File: config.mk
export PLATFORM = asap7
export DESIGN_NAME = multicycle_control_flat
export DESIGN_NICKNAME = d
export VERILOG_FILES = /design/src/rtl/multicycle_control_if.sv /design/src/rtl/multicycle_control.sv /design/src/flat_wrapper.sv
export SDC_FILE = /design/constraint.sdc
export NUM_CORES = 1
export LEC_CHECK = 0
export ABC_AREA = 1
export BUFFER_PORTS_ARGS = -buffer_cell BUFx2_ASAP7_75t_R
export CAP_MARGIN = 40
export CORE_AREA = 1.5 1.5 8.3 9.8
export CORNER = TC
export DETAILED_ROUTE_END_ITERATION = 12
export DIE_AREA = 0 0 9.8 11.3
export PLACE_DENSITY = 0.73
export SKIP_CTS_REPAIR_TIMING = 1
export SYNTH_ARGS = -nofsm -noshare
export SYNTH_HDL_FRONTEND = slang
export SYNTH_SLANG_ARGS = --single-unit
export TNS_END_PERCENT = 30
File: constraint.sdc
# times in ps, capacitances in fF
create_clock -name clk -period 520 [get_ports clk]
set_input_delay 104 -clock clk [delete_from_list [all_inputs] [get_ports clk]]
set_output_delay 104 -clock clk [all_outputs]
set_load 2 [all_outputs]
File: src/rtl/multicycle_control_if.sv
// multicycle_control_if: control bundle between the main FSM and the multi-cycle datapath.
interface multicycle_control_if #(
    parameter int STATE_W = 4,
    parameter int CNT_W   = 16
);
    logic [5:0]         opcode;
    logic               mem_ready;
    logic               pc_write;
    logic               pc_write_cond;
    logic               i_or_d;
    logic               mem_read;
    logic               mem_write;
    logic               ir_write;
    logic               mem_to_reg;
    logic               reg_dst;
    logic               reg_write;
    logic               alu_src_a;
    logic [1:0]         alu_src_b;
    logic [1:0]         alu_op;
    logic [1:0]         pc_source;
    logic               illegal_op;
    logic [CNT_W-1:0]   instr_count;
    logic [STATE_W-1:0] state_dbg;

    modport master (
        input  opcode, mem_ready,
        output pc_write, pc_write_cond, i_or_d, mem_read, mem_write, ir_write,
               mem_to_reg, reg_dst, reg_write, alu_src_a, alu_src_b, alu_op,
               pc_source, illegal_op, instr_count, state_dbg
    );

    modport slave (
        output opcode, mem_ready,
        input  pc_write, pc_write_cond, i_or_d, mem_read, mem_write, ir_write,
               mem_to_reg, reg_dst, reg_write, alu_src_a, alu_src_b, alu_op,
               pc_source, illegal_op, instr_count, state_dbg
    );
endinterface

File: src/rtl/multicycle_control.sv
// multicycle_control: main FSM of the multi-cycle MIPS datapath, sequencing
// fetch/decode/execute/memory/writeback and stalling on mem_ready.
module multicycle_control #(
    parameter int STATE_W = 4,
    parameter int CNT_W   = 16
) (
    input logic                 clk,
    input logic                 rst_n,
    multicycle_control_if.master bus
);
    typedef enum logic [STATE_W-1:0] {
        FETCH     = 'd0,
        DECODE    = 'd1,
        MEM_ADDR  = 'd2,
        MEM_READ  = 'd3,
        MEM_WB    = 'd4,
        MEM_WRITE = 'd5,
        EXEC_R    = 'd6,
        R_WB      = 'd7,
        BRANCH    = 'd8,
        JUMP      = 'd9,
        EXEC_I    = 'd10,
        I_WB      = 'd11
    } state_t;

    localparam logic [5:0] OP_R = 6'b000000, OP_J = 6'b000010, OP_BEQ = 6'b000100,
                           OP_ADDI = 6'b001000, OP_LW = 6'b100011, OP_SW = 6'b101011;

    state_t           state;
    logic [CNT_W-1:0] cnt;
    logic             legal;
    logic             retire;

    assign legal  = bus.opcode inside {OP_R, OP_J, OP_BEQ, OP_ADDI, OP_LW, OP_SW};
    assign retire = (state inside {MEM_WB, R_WB, BRANCH, JUMP, I_WB}) ||
                    (state == MEM_WRITE && bus.mem_ready);

    assign bus.instr_count = cnt;
    assign bus.state_dbg   = state;

    always_ff @(posedge clk or negedge rst_n) begin
        if (!rst_n) begin
            state <= FETCH;
            cnt   <= '0;
        end else begin
            cnt <= cnt + CNT_W'(retire);
            case (state)
                FETCH:     state <= bus.mem_ready ? DECODE : FETCH;
                DECODE:    state <= (bus.opcode == OP_LW || bus.opcode == OP_SW) ? MEM_ADDR :
                                    bus.opcode == OP_R    ? EXEC_R :
                                    bus.opcode == OP_BEQ  ? BRANCH :
                                    bus.opcode == OP_J    ? JUMP   :
                                    bus.opcode == OP_ADDI ? EXEC_I : FETCH;
                MEM_ADDR:  state <= bus.opcode == OP_SW ? MEM_WRITE : MEM_READ;
                MEM_READ:  state <= bus.mem_ready ? MEM_WB : MEM_READ;
                MEM_WRITE: state <= bus.mem_ready ? FETCH : MEM_WRITE;
                EXEC_R:    state <= R_WB;
                EXEC_I:    state <= I_WB;
                default:   state <= FETCH;
            endcase
        end
    end

    // Decoded straight from state so outputs track an asynchronous reset without an edge.
    always_comb begin
        bus.pc_write      = 1'b0;
        bus.pc_write_cond = 1'b0;
        bus.i_or_d        = 1'b0;
        bus.mem_read      = 1'b0;
        bus.mem_write     = 1'b0;
        bus.ir_write      = 1'b0;
        bus.mem_to_reg    = 1'b0;
        bus.reg_dst       = 1'b0;
        bus.reg_write     = 1'b0;
        bus.alu_src_a     = 1'b0;
        bus.alu_src_b     = 2'b00;
        bus.alu_op        = 2'b00;
        bus.pc_source     = 2'b00;
        bus.illegal_op    = 1'b0;
        if (rst_n) begin
            case (state)
                FETCH: begin
                    bus.mem_read  = 1'b1;
                    bus.alu_src_b = 2'b01;
                    bus.ir_write  = bus.mem_ready;
                    bus.pc_write  = bus.mem_ready;
                end
                DECODE: begin
                    bus.alu_src_b  = 2'b11;
                    bus.illegal_op = !legal;
                end
                MEM_ADDR, EXEC_I: begin
                    bus.alu_src_a = 1'b1;
                    bus.alu_src_b = 2'b10;
                end
                MEM_READ: begin
                    bus.mem_read = 1'b1;
                    bus.i_or_d   = 1'b1;
                end
                MEM_WB: begin
                    bus.reg_write  = 1'b1;
                    bus.mem_to_reg = 1'b1;
                end
                MEM_WRITE: begin
                    bus.mem_write = 1'b1;
                    bus.i_or_d    = 1'b1;
                end
                EXEC_R: begin
                    bus.alu_src_a = 1'b1;
                    bus.alu_op    = 2'b10;
                end
                R_WB: begin
                    bus.reg_write = 1'b1;
                    bus.reg_dst   = 1'b1;
                end
                BRANCH: begin
                    bus.alu_src_a     = 1'b1;
                    bus.alu_op        = 2'b01;
                    bus.pc_write_cond = 1'b1;
                    bus.pc_source     = 2'b01;
                end
                JUMP: begin
                    bus.pc_write  = 1'b1;
                    bus.pc_source = 2'b10;
                end
                I_WB: bus.reg_write = 1'b1;
                default: ;
            endcase
        end
    end
endmodule

File: src/flat_wrapper.sv
// flat-port wrapper written by rule: the top's interface ports become plain ports
module multicycle_control_flat 
#(
    parameter int STATE_W = 4,
    parameter int CNT_W   = 16
)
  (clk, rst_n, bus_opcode, bus_mem_ready, bus_pc_write, bus_pc_write_cond, bus_i_or_d, bus_mem_read, bus_mem_write, bus_ir_write, bus_mem_to_reg, bus_reg_dst, bus_reg_write, bus_alu_src_a, bus_alu_src_b, bus_alu_op, bus_pc_source, bus_illegal_op, bus_instr_count, bus_state_dbg);
  multicycle_control_if #(.STATE_W(STATE_W), .CNT_W(CNT_W)) bus_i ();
  input logic clk;
  input logic rst_n;
  input wire logic [$bits(bus_i.opcode)-1:0] bus_opcode;
  input wire logic [$bits(bus_i.mem_ready)-1:0] bus_mem_ready;
  output wire logic [$bits(bus_i.pc_write)-1:0] bus_pc_write;
  output wire logic [$bits(bus_i.pc_write_cond)-1:0] bus_pc_write_cond;
  output wire logic [$bits(bus_i.i_or_d)-1:0] bus_i_or_d;
  output wire logic [$bits(bus_i.mem_read)-1:0] bus_mem_read;
  output wire logic [$bits(bus_i.mem_write)-1:0] bus_mem_write;
  output wire logic [$bits(bus_i.ir_write)-1:0] bus_ir_write;
  output wire logic [$bits(bus_i.mem_to_reg)-1:0] bus_mem_to_reg;
  output wire logic [$bits(bus_i.reg_dst)-1:0] bus_reg_dst;
  output wire logic [$bits(bus_i.reg_write)-1:0] bus_reg_write;
  output wire logic [$bits(bus_i.alu_src_a)-1:0] bus_alu_src_a;
  output wire logic [$bits(bus_i.alu_src_b)-1:0] bus_alu_src_b;
  output wire logic [$bits(bus_i.alu_op)-1:0] bus_alu_op;
  output wire logic [$bits(bus_i.pc_source)-1:0] bus_pc_source;
  output wire logic [$bits(bus_i.illegal_op)-1:0] bus_illegal_op;
  output wire logic [$bits(bus_i.instr_count)-1:0] bus_instr_count;
  output wire logic [$bits(bus_i.state_dbg)-1:0] bus_state_dbg;
  assign bus_i.opcode = bus_opcode;
  assign bus_i.mem_ready = bus_mem_ready;
  assign bus_pc_write = bus_i.pc_write;
  assign bus_pc_write_cond = bus_i.pc_write_cond;
  assign bus_i_or_d = bus_i.i_or_d;
  assign bus_mem_read = bus_i.mem_read;
  assign bus_mem_write = bus_i.mem_write;
  assign bus_ir_write = bus_i.ir_write;
  assign bus_mem_to_reg = bus_i.mem_to_reg;
  assign bus_reg_dst = bus_i.reg_dst;
  assign bus_reg_write = bus_i.reg_write;
  assign bus_alu_src_a = bus_i.alu_src_a;
  assign bus_alu_src_b = bus_i.alu_src_b;
  assign bus_alu_op = bus_i.alu_op;
  assign bus_pc_source = bus_i.pc_source;
  assign bus_illegal_op = bus_i.illegal_op;
  assign bus_instr_count = bus_i.instr_count;
  assign bus_state_dbg = bus_i.state_dbg;
  multicycle_control #(.STATE_W(STATE_W), .CNT_W(CNT_W)) u_core (.clk(clk), .rst_n(rst_n), .bus(bus_i));
endmodule
-- After elaboration in Yosys (flattened, before gate mapping)
Cells that the tools add are included.
- register bits: 20
- input bits: 9
- output and inout bits: 37
- word-level logic and storage cells: 70
- add/subtract/negate cells: 1
- eq/ne operators: 16
- mux-type cells: 38
- reduce and logical (&&, ||, !) cells: 13
- operators by type and width (cell ; count):
    4-bit case mux with 7 select lines ; 1
    1-bit 2-to-1 mux ; 22
    4-bit 2-to-1 mux ; 5
    16-bit by 1-bit adder with 16-bit output ; 1
    4-bit by 3-bit == test with 1-bit output (second input constant) ; 4
    4-bit == test (second input constant) ; 4
    6-bit == test (second input constant) ; 2
    3-bit 2-to-1 mux ; 3
    4-bit by 2-bit == test with 1-bit output (second input constant) ; 2
    2-bit case mux with 2 select lines ; 2
    6-bit by 2-bit == test with 1-bit output (second input constant) ; 1
    6-bit by 3-bit == test with 1-bit output (second input constant) ; 1
    6-bit by 4-bit == test with 1-bit output (second input constant) ; 1
    6-bit zero test ; 1
    2-bit 2-to-1 mux ; 3
    2-bit case mux with 3 select lines ; 1
    6-bit nonzero test ; 1
    2-bit OR reduction ; 3
    5-bit nonzero test ; 1
    4-bit by 1-bit == test with 1-bit output (second input constant) ; 1
    4-bit zero test ; 1
    4-bit OR reduction ; 1
    3-bit OR reduction ; 1
    1-bit logical OR ; 2
    other kinds (3) ; 3

-- Logic depth before layout (Yosys ltp)
Gate-level depths: netlist of run 1.
- depth after elaboration: 7
- mapped depth: 9
- mapped depth without buffers: 9

-- Worst setup path after synthesis of run 1
OpenSTA, ideal clock, no wires.
- kind: input to output
- start point: input bus_opcode[2]
- end point: output bus_illegal_op
- arrival: 215.2 ps
- data required time: 416.0 ps
- slack: 200.8 ps
- cell stages on the path: 4
- path buffers: 0
- path through: OR2x2 > OR5x1 > OAI21x1 > NOR3x1
- longest elaborated chain between the ends: 5
- elaborated cells on any way between the ends: 10
- those cells by class: 5 x eq/ne; 2 x mux; 3 x reduce/logical
- RTL lines (what ; RTL line ; RTL):
    from (decl) ; flat_wrapper.sv:11 ; input wire logic [$bits(bus_i.opcode)-1:0] bus_opcode;
    6-bit by 2-bit == test with 1-bit output, or another cell as far along ; multicycle_control.sv:34 ; assign legal = bus.opcode inside {OP_R, OP_J, OP_BEQ, OP_ADDI, OP_LW, OP_SW};
    6-bit nonzero test (*) ; multicycle_control.sv:34 ;
    1-bit zero test (*) ; multicycle_control.sv:90 ; bus.illegal_op = !legal;
    1-bit 2-to-1 mux (*) ; multicycle_control.sv:81 ; case (state)
    1-bit 2-to-1 mux (*) ; multicycle_control.sv:80 ; if (rst_n) begin
    to (decl) ; flat_wrapper.sv:26 ; output wire logic [$bits(bus_i.illegal_op)-1:0] bus_illegal_op;
Mark *: on every way between the ends. The rest lies on a longest branch, timed or not.

-- Worst setup path after layout of run 1
- start point: register u_core.state[3], in the netlist u_core.bus.state_dbg[3]
- end point: output bus_reg_write
- longest elaborated chain between the ends: 4
- elaborated cells on any way between the ends: 6
- those cells by class: 3 x eq/ne; 2 x mux; 1 x reduce/logical
- RTL lines (what ; RTL line ; RTL):
    from (decl) ; multicycle_control.sv:29 ; state_t state;
    from (signal assigned) ; multicycle_control.sv:48 ; FETCH: state <= bus.mem_ready ? DECODE : FETCH;
    from (signal assigned) ; multicycle_control.sv:49 ; DECODE: state <= (bus.opcode == OP_LW || bus.opcode == OP_SW) ? MEM_ADDR :
    from (signal assigned) ; multicycle_control.sv:54 ; MEM_ADDR: state <= bus.opcode == OP_SW ? MEM_WRITE : MEM_READ;
    4-bit == test or 4-bit by 3-bit == test with 1-bit output (tied branches) ; multicycle_control.sv:81 ;
    3-bit OR reduction (no source line) (*) ; n/a ;
    1-bit 2-to-1 mux (*) ; multicycle_control.sv:81 ;
    1-bit 2-to-1 mux (*) ; multicycle_control.sv:80 ;
    to (decl) ; flat_wrapper.sv:21 ; output wire logic [$bits(bus_i.reg_write)-1:0] bus_reg_write;
Marks and branches as above.

==> results.md, run 1 <==
* TritonCTS Buffers at 3
* Layout Nets at 266
* Setup TNS at 0 ps
* I/O pin cnt at 46
* Main combinational cell family by area after synthesis: simple AND/OR/NAND/NOR gates
* Max_cap viols at 0
* Combinational Power Share at 55.8%
* ANT cells at 0
* Clock transition at path regs at 38 ps
* Wire per inst at 1.40 um
* Worst path required time at 416 ps
* Hold WS at 68.4 ps
* Final core utilization at 54.3%
* Critical Path End Type: output pin
* Adder-Cell Fraction of Synth Area at 0%
* Worst hold-check path type: in -> async
* Final Cycle Share at 73.9%
* Fin. Hold Viols at 0
* Starting Density at 43.4%
* Total Power at 169 uW
* Cell area after synthesis at 23.7 um2
* DR vias/cell at 5.40
* Mapped Cells at 191
* Status: completed
* Compound-Gate Fraction of Synth Area at 13.9%
* Slowest cell delay on critical path at 89 ps
* Peak supply drop at 1.55 mV
* P&R area growth vs syn at 25.0%
* Leak at 23.3 nW
* Tightest Pin Transition at 127 ps
* #FFs+latches synth at 20
* Pre-antenna DRT Iters at 2
* Worst slack, placed at 148 ps
* CP max FO at 6
* M3 WL post-DR at 235 um
* Post-Layout Cell Count at 316
* Psw at 81.3 uW
* Die width at 9.80 um
* CP Class: reg -> out
* Chip height at 11.3 um
* Int Pwr at 87.2 uW
* Reg power frac at 31.3%
* # DRC at 0
* Worst skew pair latency at 47 ps
* Synthesized area per cell at 0.124 um2
* Total GRT Usage at 5.10%
* Top routing layer in use: M5
* Core Area at 54.7 um2
* Fraction of synthesized cell area in xor and xnor cells at 5.41%
* Worst setup SP type: flop
* Share of the yosys chip area belonging to registers at 31.9%
* Wl on M2 at 147 um
* Vias at 1,705
* Synth Warn # at 1
* CTS Buffer Depth at 2
* Largest net degree at the start of global routing at 33
* Crit path max-delay family: flip-flops
* Fillcell total at 326
* Max Fclk at 2.60 GHz
* RSZ-0062 raised after global routing: false
* Drt first-iter violations at 18
* Clock Power Share at 12.9%
* Period minus WS final at 384 ps
* M4 Wirelength at 30 um
* # port buffers at 45
* Sink Count at 20
* Crit-path cells: INVx3 -> NOR2x2 -> INVx2 -> NOR2x1 -> AO21x1 -> AND2x2 -> BUFx2
* Share of layout cells above drive strength 1 at 33.6%
* Final setup viols at 0
* Post-place instance area at 29.4 um2
* RD Place Congestion at 0.509
* Detail Route Antenna Nets at 0
* FF-to-FF setup slack at 211 ps
* Number of global-route vias before repair at 1,710
* Pins over their slew limit at 0
* Post-route cell area at 29.7 um2
* Grt ovf at 0
* H-tree Lvls at 1
* Worst clock skew at 4.38 ps
* FP Rows at 30
* CTS tree: built
* R2R depth at 6
* Root buffer cell: BUFx2
* Post-DP HPWL at 389 um
* Pwr Density at 5680 nW/um2
* Placed cells at 312
* Die footprint at 111 um2
* Worst r2r src: u_core.bus.state_dbg[1]
* Worst EP arrival at 280 ps
* Routed WL at 441 um
* Switching share of power at 48.3%
* Cell variety after synth at 29
* Critical path's slowest cell: DFFASRHQNx1
* Final WS setup at 136 ps
* Max_slew headroom at 60.3%
* Simple-gate share of the synthesized area at 39.1%
* Worst path bufs/invs at 3
* R2r endpoint: u_core.bus.instr_count[6]
* Global-route wire length before repair at 739 um
[area by class of cell]
class / instances / area [um2] / share of cell area (%)
tap: 60 / 1.75 / 5.90
clock buffer: 3 / 0.219 / 0.737
tie: 20 / 0.875 / 2.95
clock inverter: 1 / 0.0729 / 0.246
timing repair buffer: 45 / 3.28 / 11.1
multi-input combinational: 124 / 13.9 / 46.7
inverter: 43 / 2.03 / 6.83
sequential: 20 / 7.58 / 25.6
[worst max-delay path by stage]
stage	from	endpoint	slack (ps)	cells past startpoint
final	u_core.bus.state_dbg[3]	bus_reg_write	136	7
after floorplan	bus_opcode[2]	bus_illegal_op	201	4
after global routing	u_core.bus.state_dbg[3]	bus_reg_write	125	7
after global placement	rst_n	bus_mem_read	151	4
after CTS	u_core.bus.state_dbg[3]	bus_reg_write	135	7
after detailed placement	rst_n	bus_mem_read	148	4
[power by group through the flow]
stage                     clock network [mW]  registers (mW)  logic, mW
after floorplan                            0          0.0531     0.0723
after detailed placement                   0          0.0541     0.0947
after global routing                  0.0237          0.0533     0.0990
after CTS                             0.0223          0.0528     0.0950
after global placement                     0          0.0539     0.0946
final                                 0.0217          0.0527     0.0941
[cells in the mapped netlist]
master | n | share of area, %
NOR3x1 | 4 | 2.7
OR2x2 | 1 | 0.37
NOR2x2 | 3 | 1.8
BUFx2 | 3 | 0.92
NOR3x2 | 2 | 2.5
TIEHIx1 | 1 | 0.18
NAND2x1 | 11 | 4.1
AO21x1 | 11 | 4.1
OR5x1 | 1 | 0.49
OAI21x1 | 12 | 5.9
NAND2x2 | 4 | 2.5
INVx4 | 1 | 0.37
DFFASRHQNx1 | 20 | 32
INVx1 | 39 | 7.2
AOI21x1 | 5 | 2.5
OA21x2 | 2 | 0.86
XNOR2x2 | 1 | 0.68
AND4x1 | 2 | 0.86
AND3x1 | 13 | 4.8
XOR2x2 | 7 | 4.7
AND2x2 | 13 | 4.8
AOI22x1 | 1 | 0.61
NOR2x1 | 20 | 7.4
INVx2 | 1 | 0.25
AND5x1 | 1 | 0.49
OR3x1 | 1 | 0.37
INVx5 | 1 | 0.43
INVx3 | 1 | 0.31
NAND3x1 | 9 | 6.1
[worst reg2reg max path, stage delays in order, from the launching register on]
cell and delay, ps:
DFFASRHQNx1 90, INVx5 20, NOR2x1 26, AND3x1 29, OAI21x1 46, NOR3x1 43
XOR2x2 42
[registers in the layout (all words and copies together), names as in the netlist]
register and count:
u_core.bus.instr_count 16, u_core.bus.state_dbg 4
[layout by cell type (no fill, tap or decap)]
cell type,instances
AND2x2,13
AND3x1,13
AND4x1,2
AND5x1,1
AO21x1,11
AOI21x1,5
AOI22x1,1
BUFx2,48
DFFASRHQNx1,20
INVx1,39
INVx2,1
INVx3,2
INVx4,1
INVx5,1
NAND2x1,11
NAND2x2,4
NAND3x1,9
NOR2x1,20
NOR2x2,3
NOR3x1,4
NOR3x2,2
OA21x2,2
OAI21x1,12
OR2x2,1
OR3x1,1
OR5x1,1
TIEHIx1,20
XNOR2x2,1
XOR2x2,7
[layer usage]
layer	up-vias	global-route usage [%]
M1	704	-
M2	897	9.24
M3	73	11.5
M4	31	1.63
M5	0	2.31
M6	0	0
M7	-	0
[logic make-up (layout without fill, tap and decap cells)]
| group | count (synthesis) | after routing |
|---|---|---|
| flops | 20 | 20 |
| simple gates | 85 | 85 |
| other cells | 1 | 20 |
| compound gates | 31 | 31 |
| xor+xnor | 8 | 8 |
| buf+inv | 46 | 92 |
No activity file was read; power rests on OpenSTA's default activity.
==> run 2, diff against run 1 <==
- PLACE_DENSITY: 0.73 -> 0.76
- clock period: 520 -> 320 ps (I/O delays scaled with it)
==> run 2 against run 1 <==
Against the previous run: the flow now finishes with violations (negative setup slack); combinational power rose by 71%; via count rose by 1.3%; sequential cell count did not move; total power rose by 67%; die area did not move; worst hold slack got worse by 56 ps; largest cell class unchanged.
==> results.md, run 2 (synthesized netlist as in run 1, its figures left out) <==
* Status: finished with violations
* Failing checks: negative setup slack
* RSZ-0062 raised after global routing: true
* Fin. Hold Viols at 0
* Commonest non-fill, non-tap cells in the layout: 47 x BUFx2, 39 x INVx1, 20 x NOR2x1, 20 x DFFASRHQNx1, 20 x TIEHIx1
* CTS Buffer Depth at 2
* Post-place instance area at 29.6 um2
* Pre-antenna DRT Iters at 3
* Leak at 24.6 nW
* Worst path required time at 256 ps
* Worst r2r src: u_core.bus.state_dbg[1]
* Tightest Pin Transition at 87.0 ps
* Final WS setup at -13.9 ps
* Final setup viols at 7
* Vias at 1,728
* Chip height at 11.3 um
* Starting Density at 43.4%
* I/O pin cnt at 46
* Reg area at 7.58 um2
* Commonest non-fill, non-tap cell in the layout: BUFx2
* Area of the multi-input gates at 13.9 um2
* Max Fclk at 2.99 GHz
* Grt ovf at 0
* Post-Layout Cell Count at 322
* DR vias/cell at 5.37
* Detail Route Antenna Nets at 0
* Critical Path End Type: output pin
* Final Cycle Share at 104%
* Worst skew pair latency at 47 ps
* Clock transition at path regs at 36 ps
* Placed cells at 315
* TritonCTS Buffers at 3
* Number of global-route vias before repair at 1,689
* CTS tree: built
* M4 Wirelength at 35 um
* Die footprint at 111 um2
* Root buffer cell: BUFx2
* Worst EP arrival at 270 ps
* # port buffers at 45
* Slowest cell delay on critical path at 88 ps
* Worst setup SP type: flop
* Final core utilization at 55.4%
* FF-to-FF setup slack at -5 ps
* Top routing layer in use: M5
* Critical path's slowest cell: DFFASRHQNx1
* Post-DP HPWL at 396 um
* Worst clock skew at 4.10 ps
* Pins over their slew limit at 0
* Pwr Density at 9310 nW/um2
* Period minus WS final at 334 ps
* Max_cap viols at 0
* Number of flip-flops under the largest register name at 16
* CP Class: reg -> out
* RD Place Congestion at 0.515
* P&R area growth vs syn at 27.5%
* Die width at 9.80 um
* Sink Count at 20
* Total Power at 282 uW
* Routed WL at 453 um
* Critical Path Source: u_core.bus.state_dbg[2]
* Global-route wire length before repair at 734 um
* Largest net degree at the start of global routing at 19
* Layout Nets at 272
* R2R depth at 8
* Share of layout cells above drive strength 1 at 35.1%
* Drt first-iter violations at 23
* Worst hold-check path type: in -> async
* Fillcell total at 306
* CP max FO at 5
* Post-route cell area at 30.3 um2
* M3 WL post-DR at 242 um
* Core Area at 54.7 um2
* Max_slew headroom at 72.8%
* Wire per inst at 1.41 um
* Peak supply drop at 2.41 mV
* Total GRT Usage at 5.09%
* H-tree Lvls at 1
* # DRC at 0
* ANT cells at 0
* Wl on M2 at 150 um
* Hold WS at 12.3 ps
* Crit-path cells: AND2x2 -> INVx1 -> OR3x1 -> NOR3x1 -> BUFx2
* FP Rows at 30
## run 2: cell types whose count changed in the layout (fill, tap and decap cells not counted)
cell	before	now
BUFx6f	0	1
BUFx2	48	47
BUFx3	0	6
## run 2: worst paths after layout
kind,endpoint
max in group asynchronous,u_core.bus.instr_count[0]
hold reg to reg,u_core.bus.instr_count[5]
hold / removal,u_core.bus.state_dbg[2]
setup / recovery,bus_illegal_op
min in group clk,u_core.bus.state_dbg[0]
setup reg to reg,u_core.bus.instr_count[6]
## run 2: power breakdown
group          leakage [nW]  internal, mW  switching [mW]
combinational          21.3        0.0679          0.0928
sequential             3.03        0.0688          0.0170
clock                 0.281        0.0111          0.0244
## run 2: metal layers
| layer | global-route usage (%) | vias to the layer above |
|---|---|---|
| M4 | 1.77 | 35 |
| M6 | 0 | 0 |
| M1 | - | 716 |
| M2 | 9.30 | 903 |
| M3 | 11.4 | 74 |
| M7 | 0 | - |
| M5 | 2.12 | 0 |
## run 2: critical path, delay by kind of cell, from the launching register on
kind | cells | cell delay [ps]
simple gates | 3 | 94
flops | 1 | 88
buf+inv | 2 | 39
## run 2: layout make-up
class | count | area share [%]
Multi-Input combinational cell | 124 | 45.8
Tap cell | 60 | 5.78
Timing Repair Buffer | 51 | 12.8
Clock buffer | 3 | 0.723
Tie cell | 20 | 2.89
Inverter | 43 | 6.70
Clock inverter | 1 | 0.241
Sequential cell | 20 | 25.0
## run 2: through the flow
stage                     setup TNS, ps  worst slack [ps]
after CTS                         -63.5             -21.9
after global placement                0              19.3
after detailed placement              0              17.9
final                             -47.0             -13.9
after global routing               -129             -23.1
after floorplan                       0              29.3
==> run 3, diff against run 2 <==
- CTS_BUF_LIST: unset -> BUFx8_ASAP7_75t_R
- RECOVER_POWER: unset -> 25
==> run 3 against run 2 <==
Against the previous run: count of clock-buffer cells in the layout unchanged; sequential power increased by 0.8%; worst hold slack improved by 8.2 ps; cell count increased by 0.31%; wire length increased by 3.8%; sequential cell count unchanged; fmax increased by 2.4%; register-to-register slack improved by 6 ps; clock skew decreased by 2.5 ps; core utilization increased by 0.69 points; combinational power about the same; the run still ends with negative setup slack unresolved.
==> results.md, run 3 (synthesized netlist as in run 1, its figures left out) <==
* Status: finished with violations
* Failing checks: negative setup slack
* RSZ-0062 raised after global routing: true
* R2r endpoint: u_core.bus.instr_count[7]
* Post-Layout Cell Count at 323
* Leak at 25.2 nW
* Die width at 9.80 um
* Worst hold-check path type: in -> async
* Core Area at 54.7 um2
* Fin. Hold Viols at 0
* Final Cycle Share at 102%
* Die footprint at 111 um2
* CP Class: reg -> out
* Max_slew headroom at 72.6%
* Max_cap viols at 0
* Clock transition at path regs at 16 ps
* DR vias/cell at 5.47
* P&R area growth vs syn at 29.1%
* Drt first-iter violations at 34
* Detail Route Antenna Nets at 0
* Peak supply drop at 2.93 mV
* Pins over their slew limit at 0
* Chip height at 11.3 um
* Global-route wire length before repair at 749 um
* M4 Wirelength at 34 um
* CTS Buffer Depth at 2
* Pwr Density at 10,100 nW/um2
* Worst r2r src: u_core.bus.state_dbg[1]
* # DRC at 0
* Largest net degree at the start of global routing at 19
* Root buffer cell: BUFx8
* Worst skew pair latency at 45 ps
* RD Place Congestion at 0.515
* Worst EP arrival at 262 ps
* Layout Nets at 273
* Grt ovf at 0
* Placed cells at 315
* Period minus WS final at 326 ps
* Commonest non-fill, non-tap cell in the layout: BUFx2
* Final WS setup at -5.98 ps
* Critical Path Source: u_core.bus.state_dbg[2]
* R2R depth at 8
* Crit path max-delay family: simple AND/OR/NAND/NOR gates
* M3 WL post-DR at 255 um
* TritonCTS Buffers at 3
* ANT cells at 0
* I/O pin cnt at 46
* Post-DP HPWL at 396 um
* Max Fclk at 3.07 GHz
* Pre-antenna DRT Iters at 4
* Setup TNS at -9.79 ps
* FP Rows at 30
* Number of flip-flops under the largest register name at 16
* Share of layout cells above drive strength 1 at 35.4%
* Tightest Pin Transition at 87.7 ps
* Wire per inst at 1.46 um
* Slowest cell delay on critical path at 82 ps
* FF-to-FF setup slack at 1 ps
* Critical path's slowest cell: DFFASRHQNx1
* Routed WL at 470 um
* Crit-path cells: AND2x2 -> INVx1 -> OR3x1 -> NOR3x1 -> BUFx2
* Starting Density at 43.4%
* H-tree Lvls at 1
* Wl on M2 at 156 um
* Critical Path End Type: output pin
* CTS tree: built
* CP max FO at 5
* Sink Count at 20
* Worst path required time at 256 ps
* Commonest non-fill, non-tap cells in the layout: 45 x BUFx2, 39 x INVx1, 20 x NOR2x1, 20 x DFFASRHQNx1, 20 x TIEHIx1
* # port buffers at 45
* Critical path depth at 5
* Final setup viols at 2
* Worst path bufs/invs at 2
* Fillcell total at 306
* Worst setup SP type: flop
* Total GRT Usage at 5.23%
* Worst clock skew at 1.58 ps
* Vias at 1,768
* Number of global-route vias before repair at 1,703
-- run 3: changes by cell type in the layout (fill, tap and decap cells not counted), sizes merged --
| cell | delta |
|---|---|
| BUF | +1 |
-- run 3: metrics by stage --
stage	instance area, um2	worst slack (ps)	power, mW	util (%)	hold WS, ps
floorplan	24.6	29.3	0.204	-	42.8
global placement	29.6	19.3	0.245	54.2	69.7
detailed placement	29.6	17.9	0.246	54.2	69.8
CTS	30.2	-13.0	0.306	55.3	19.4
global route	30.6	-13.6	0.322	56.1	19.9
finish	30.6	-5.98	0.308	56.1	20.5
-- run 3: area by class of cell --
class,count,area [um2],share of cell area [%]
clock buffer,3,0.525,1.71
tap,60,1.75,5.71
tie,20,0.875,2.85
inverter,43,2.03,6.61
sequential,20,7.58,24.7
timing repair buffer,52,3.95,12.9
multi-input combinational,124,13.9,45.2
clock inverter,1,0.0729,0.238
-- run 3: how the worst max path moves through the flow --
stage          slack (ps)                          to
5_1_grt               -14              bus_illegal_op
6_report               -6              bus_illegal_op
3_5_place_dp           18  u_core.bus.instr_count[10]
4_1_cts               -13               bus_reg_write
2_1_floorplan          29   u_core.bus.instr_count[4]
3_3_place_gp           19  u_core.bus.instr_count[10]
-- run 3: report_power, final --
group          switching [mW]  total [mW]  internal [mW]
combinational          0.0940       0.163         0.0690
clock                  0.0258      0.0590         0.0332
sequential             0.0170      0.0864         0.0694
total                   0.137       0.308          0.172
-- run 3: worst reg2reg max path, stage by stage, from the launching register on --
cell and delay (ps):
DFFASRHQNx1 83, INVx5 20, NAND2x2 15, BUFx3 26, NAND2x2 14, OAI21x1 14, OAI21x1 45, NOR3x2 44
XOR2x2 42
-- run 3: routing by layer --
metal / vias to the layer above / track usage, % / part of all wire [%]
M1: 718 / - / -
M5: 0 / 2.12 / 5.1
M4: 33 / 1.70 / 7.2
M6: 0 / 0 / 0
M7: - / 0 / 0
M2: 930 / 9.56 / 33
M3: 87 / 11.9 / 54
